<file path="config.mk">
export PLATFORM = ihp-sg13g2
export DESIGN_NAME = branch_resolution_unit
export DESIGN_NICKNAME = d
export VERILOG_FILES = /design/src/rtl/branch_resolution_unit.sv
export SDC_FILE = /design/constraint.sdc
export NUM_CORES = 1
export LEC_CHECK = 0
export ABC_CLOCK_PERIOD_IN_PS = 1800
export BUFFER_PORTS_ARGS = -buffer_cell sg13g2_buf_2
export CORE_MARGIN = 20
export CORE_UTILIZATION = 60
export DETAILED_ROUTE_END_ITERATION = 8
export GPL_ROUTABILITY_DRIVEN = 0
export PLACE_DENSITY = 0.81
export RECOVER_POWER = 100
export SLEW_MARGIN = 5
export SYNTH_ARGS = -nofsm -noshare
export SYNTH_HDL_FRONTEND = slang
export SYNTH_SLANG_ARGS = --single-unit
</file>
<file path="constraint.sdc">
create_clock -name clk -period 1.8 [get_ports clk]
set_input_delay 0.36 -clock clk [delete_from_list [all_inputs] [get_ports clk]]
set_output_delay 0.36 -clock clk [all_outputs]
set_load 0.02 [all_outputs]
</file>
<file path="src/rtl/branch_resolution_unit.sv">
// branch_resolution_unit
//   In-order tracker for conditional branches predicted in fetch. Each entry
//   holds {pc, predicted direction, predicted target}. When execute resolves
//   the oldest branch, the outcome is compared with the stored prediction and
//   a registered flush/redirect plus a one-cycle BHT update command is issued.
//   A mispredict discards every younger (wrong-path) entry on the same edge.
//
//   Optional feature: define BRU_STATS_EN to build the saturating 16-bit
//   resolved/mispredict counters; otherwise both stat ports are tied to 0.
//
//   The head entry is read combinationally so the resolve comparison happens
//   in the same cycle the resolve arrives; the storage is therefore small
//   distributed memory rather than a registered-read block RAM.
//   The update index is the low 6 bits of the branch PC (PC_W >= 6 expected;
//   narrower PCs are zero-extended).

module branch_resolution_unit #(
  parameter int DEPTH = 4,
  parameter int PC_W  = 8
) (
  input  logic                     clk,
  input  logic                     reset,
  input  logic                     push,
  input  logic [PC_W-1:0]          push_pc,
  input  logic                     push_pred,
  input  logic [PC_W-1:0]          push_target,
  input  logic                     resolve,
  input  logic                     resolve_taken,
  input  logic [PC_W-1:0]          resolve_target,
  output logic                     full,
  output logic                     empty,
  output logic [$clog2(DEPTH):0]   count,
  output logic                     flush,
  output logic [PC_W-1:0]          redirect_pc,
  output logic                     upd_valid,
  output logic [5:0]               upd_index,
  output logic                     upd_taken,
  output logic                     err_overflow,
  output logic                     err_underflow,
  output logic [15:0]              stat_resolved,
  output logic [15:0]              stat_mispred
);

  localparam int PTR_W = $clog2(DEPTH);
  localparam int CNT_W = PTR_W + 1;

  // Entry storage (no reset: contents are meaningless once pointers clear)
  logic [PC_W-1:0] pc_mem   [DEPTH];
  logic            pred_mem [DEPTH];
  logic [PC_W-1:0] tgt_mem  [DEPTH];

  logic [PTR_W-1:0] wr_ptr_q, wr_ptr_d;
  logic [PTR_W-1:0] rd_ptr_q, rd_ptr_d;
  logic [CNT_W-1:0] count_q,  count_d;

  logic            flush_q;
  logic [PC_W-1:0] redirect_pc_q;
  logic            upd_valid_q;
  logic [5:0]      upd_index_q;
  logic            upd_taken_q;
  logic            err_overflow_q;
  logic            err_underflow_q;

  logic            is_full;
  logic            is_empty;
  logic            do_resolve;
  logic            underflow_evt;
  logic            overflow_evt;
  logic            push_ok;
  logic            mis;
  logic [PC_W-1:0] head_pc;
  logic            head_pred;
  logic [PC_W-1:0] head_tgt;
  logic [5:0]      head_idx;
  logic [PC_W-1:0] redirect_d;

  assign is_full  = (count_q == CNT_W'(DEPTH));
  assign is_empty = (count_q == '0);

  assign head_pc   = pc_mem[rd_ptr_q];
  assign head_pred = pred_mem[rd_ptr_q];
  assign head_tgt  = tgt_mem[rd_ptr_q];

  // Update index is the low six PC bits; zero-extend if the PC is narrower.
  generate
    if (PC_W >= 6) begin : g_idx_slice
      assign head_idx = head_pc[5:0];
    end else begin : g_idx_ext
      assign head_idx = {{(6-PC_W){1'b0}}, head_pc};
    end
  endgenerate

  // A resolve only counts when there is a branch to resolve; there is no
  // bypass from a same-cycle push into an empty queue.
  assign do_resolve    = resolve & ~is_empty;
  assign underflow_evt = resolve &  is_empty;

  // Wrong direction, or right "taken" direction with a wrong target.
  assign mis = do_resolve &
               ((resolve_taken != head_pred) |
                (resolve_taken & head_pred & (resolve_target != head_tgt)));

  // A push fits if there is room or the head retires this cycle; a mispredict
  // discards it as wrong-path without counting as an overflow.
  assign push_ok      = push & (~is_full | do_resolve) & ~mis;
  assign overflow_evt = push & is_full & ~do_resolve;

  // Not-taken redirect is the fall-through PC, wrapping at 2^PC_W.
  assign redirect_d = resolve_taken ? resolve_target : (head_pc + PC_W'(1));

  // Next pointer/count state; a mispredict empties the queue outright.
  always_comb begin
    wr_ptr_d = wr_ptr_q;
    rd_ptr_d = rd_ptr_q;
    count_d  = count_q;
    if (mis) begin
      wr_ptr_d = '0;
      rd_ptr_d = '0;
      count_d  = '0;
    end else begin
      if (push_ok)    wr_ptr_d = wr_ptr_q + PTR_W'(1);
      if (do_resolve) rd_ptr_d = rd_ptr_q + PTR_W'(1);
      case ({push_ok, do_resolve})
        2'b10:   count_d = count_q + CNT_W'(1);
        2'b01:   count_d = count_q - CNT_W'(1);
        default: count_d = count_q;
      endcase
    end
  end

  // Write an accepted branch into the tail slot.
  always_ff @(posedge clk) begin
    if (push_ok) begin
      pc_mem[wr_ptr_q]   <= push_pc;
      pred_mem[wr_ptr_q] <= push_pred;
      tgt_mem[wr_ptr_q]  <= push_target;
    end
  end

  // Queue pointers and occupancy.
  always_ff @(posedge clk or negedge reset) begin
    if (!reset) begin
      wr_ptr_q <= '0;
      rd_ptr_q <= '0;
      count_q  <= '0;
    end else begin
      wr_ptr_q <= wr_ptr_d;
      rd_ptr_q <= rd_ptr_d;
      count_q  <= count_d;
    end
  end

  // Registered resolve results: single-cycle pulses, held payload.
  always_ff @(posedge clk or negedge reset) begin
    if (!reset) begin
      flush_q       <= 1'b0;
      upd_valid_q   <= 1'b0;
      redirect_pc_q <= '0;
      upd_index_q   <= '0;
      upd_taken_q   <= 1'b0;
    end else begin
      flush_q     <= mis;
      upd_valid_q <= do_resolve;
      if (do_resolve) begin
        redirect_pc_q <= redirect_d;
        upd_index_q   <= head_idx;
        upd_taken_q   <= resolve_taken;
      end
    end
  end

  // Sticky error flags, cleared only by reset.
  always_ff @(posedge clk or negedge reset) begin
    if (!reset) begin
      err_overflow_q  <= 1'b0;
      err_underflow_q <= 1'b0;
    end else begin
      if (overflow_evt)  err_overflow_q  <= 1'b1;
      if (underflow_evt) err_underflow_q <= 1'b1;
    end
  end

`ifdef BRU_STATS_EN
  logic [15:0] stat_resolved_q;
  logic [15:0] stat_mispred_q;

  // Saturating resolve/mispredict counters.
  always_ff @(posedge clk or negedge reset) begin
    if (!reset) begin
      stat_resolved_q <= '0;
      stat_mispred_q  <= '0;
    end else begin
      if (do_resolve && (stat_resolved_q != 16'hFFFF))
        stat_resolved_q <= stat_resolved_q + 16'd1;
      if (mis && (stat_mispred_q != 16'hFFFF))
        stat_mispred_q <= stat_mispred_q + 16'd1;
    end
  end

  assign stat_resolved = stat_resolved_q;
  assign stat_mispred  = stat_mispred_q;
`else
  assign stat_resolved = 16'h0000;
  assign stat_mispred  = 16'h0000;
`endif

  assign full          = is_full;
  assign empty         = is_empty;
  assign count         = count_q;
  assign flush         = flush_q;
  assign redirect_pc   = redirect_pc_q;
  assign upd_valid     = upd_valid_q;
  assign upd_index     = upd_index_q;
  assign upd_taken     = upd_taken_q;
  assign err_overflow  = err_overflow_q;
  assign err_underflow = err_underflow_q;

endmodule
</file>
==> qor.yml <==
outcome:
  outcome: "complete, but fails checks"
  violations: "fanout limit"
routing:
  drc: 0
  drt-total-wl_um: 27360
  drtIter0Drc: 540
  detail_route.first_pass.iterations: 8
  via_count: 6852
  routedWlPerCell_um: 26.85
  antenna_left: 0
  via_per_inst: 6.724
grt:
  grt_max_degree: 17
  grt_pass1_vias: 6560
  grt-ovfl-total: 0
  grt_pass1_wl_um: 43380
  grtUsagemetal2_pct: 28.90
  grt_util_metal3_pct: 16.38
  antenna_found_initial: 0
  groute.usage.overall_pct: 11.10
  use_metal4_pct: 0.6487
  busiest_layer: "Metal2"
cells_and_area:
  diodes: 0
  syn2layout_area_growth_pct: 16.88
  final_common_cell: "buf_1"
  fin_nets: 1049
  final_cell_mix: "buf_1 (139), o21ai_1 (118), nand4_1 (106)"
  drive_gt1_share_pct: 9.323
logic_synthesis:
  synth_area_mm2: 0.01207
  ys_seq_elements: 94
  yosysWarnings: 1
  synth_cell_types: 32
  synthesis.instances: 814
  seq_area_frac_synth_pct: 38.15
  syn_area_per_cell_um2: 14.83
floorplan:
  initial_core_util_pct: 62.64
  die_area_mm2: 0.03306
  die_x_um: 181.8
  taps: 0
  die_y_um: 181.8
  design.core.area_mm2: 0.01927
  row_count: 36
  io_pins: 86
pwr:
  ir_drop_uv: 17910
  p_leak_uw: 0.4148
  powerDensity_mw_per_mm2: 735.7
cts:
  cts_sinks: 94
  cts-root-buf: "buf_8"
  clk_latency_ns: 0.30
  cts_tree: "done"
  cts_buffers: 17
  htree_levels: 4
  path_clk_slew_ns: 0.03
  clk_path_buf_depth: 2
timing:
  slew_headroom_pct: 83.19
  finClkSkew_ns: 0.01680
  post-route-period-util_pct: 95.26
  setup_viol: 0
  tns_ns: 0
  drv_slew: 0
  postLayoutSetupSlackWorst_ns: 0.08533
  rsz0062_at_grt: "no"
  fmax_mhz: 583.2
  hold_viol: 0
  tightest_slew_ns: 0.4215
  period_needed_ns: 1.715
  drv_fanout: 1
critical_path:
  arrival_ns: 1.88
  path_class: "reg2reg"
  crit_chain: "buf_4 > mux4_1 > xnor2_1 > nand4_1 > buf_1 > nor4_2 > buf_2 > buf_1 > o21ai_1 > nand4_1"
  path_delay_family: "buffers and inverters"
  setup.worst_path.end_class: "flop"
  start_kind: "flop"
  critical-path-max-stage-delay_ns: 0.22
  worstPathMaxFanout: 6
  slowest_stage: "dfrbpq_2"
  crit_buf_inv: 4
  critPathRequiredTime_ns: 1.97
min_path:
  hold_class: "reg2reg"
place:
  pre_cts_ws_ns: 0.01064
  dpl.hpwl_um: 20830
  io_buffers: 53
flow_run:
  cap_violations: 0
synth_stat cells (all sizes together):
master  count  area [um2]
mux2       18       326.6
tiehi       1       7.258
nor3        4       43.55
a21o        2       25.40
nand2      70       508.0
nor2b      35       317.5
nor4        2       43.55
nand3      38       344.7
o21ai     118        1070
a21oi      12       108.9
xor2        7       101.6
nand4     106        1154
tielo       1       7.258
nor2       84       609.6
inv         5       32.66
nand3b      2       25.40
mux4       11       419.1
or3         1       12.70
a221oi     34       493.5
dfrbpq     94        4605
and2        1       9.072
and4        1       14.52
nand2b     26       235.9
buf       123        1292
or4         1       14.52
xnor2      17       246.8
timing repair:
item,in CTS,in global routing
setup buffers,3,7
gates resized for setup,0,14
pin swaps,2,3
endpoints found under the setup margin,2,63
hold buffers,0,0
metal layers:
metal	wire [um]	vias to the layer above
Metal1	-	3306
Metal2	13620	3138
Metal3	11580	398
Metal4	2096	10
Metal5	66	-
tightest hold or removal path, stage by stage (launching register included):
cell	delay (ns)
dfrbpq_1	0.17
nand2_1	0.04
o21ai_1	0.04
state kept, by name (all words and copies together), names as in the netlist:
name,cells
flush,1
count,3
wr_ptr_q,2
tgt_mem,32
upd_index,6
upd_valid,1
upd_taken,1
err_overflow,1
pc_mem,32
rd_ptr_q,2
pred_mem,4
err_underflow,1
redirect_pc,8
area by class of cell:
cell class	count	area (um2)
multi-input cells	590	6125
fillers	848	5162
flip-flops and latches	94	4609
repair buffers	211	1854
clock buffers	17	749.3
tie cells	100	725.8
inverters	5	32.66
clock inverters	2	10.89
stage by stage:
step / power [uW] / hold WS (ns) / instance area [um2] / instances / util [%]
2_1_floorplan: 7162 / 0.2858 / 12780 / 912 / -
3_3_place_gp: 8140 / 0.2713 / 13280 / 990 / 68.92
3_5_place_dp: 8314 / 0.2745 / 13280 / 990 / 68.92
4_1_cts: 10370 / 0.2749 / 14060 / 1012 / 72.98
5_1_grt: 10900 / 0.2963 / 14110 / 1019 / 73.21
6_report: 10380 / 0.2822 / 14110 / 1019 / 73.21
kinds of logic (layout without fill, tap and decap cells):
family	Yosys count	count (layout)	share of synthesized area (%)
buffers and inverters	128	235	10.97
muxes	29	29	6.179
other	2	100	0.1203
and+or+nand+nor	371	371	27.62
xor gates and xnor gates	24	24	2.886
AOI/OAI and AO/OA	166	166	14.07
DFF	94	94	38.15
where the power goes:
group / internal (uW) / total [uW] / switching [uW]
clock: 1330 / 1980 / 647
combinational: 1760 / 3900 / 2140
sequential: 3990 / 4500 / 505
final timing paths:
path                                 from        endpoint  slack [ns]  cells past startpoint
max in group asynchronous           reset    err_overflow        1.10                      2
min                        redirect_pc[5]  redirect_pc[5]        0.28                      2
min reg2reg                redirect_pc[5]  redirect_pc[5]        0.28                      2
max reg2reg                   rd_ptr_q[1]   tgt_mem[0][3]        0.09                     10
max                           rd_ptr_q[1]   tgt_mem[0][3]        0.09                     10
min in group asynchronous           reset  redirect_pc[5]        0.40                      1
No activity file was read; power rests on OpenSTA's default activity.
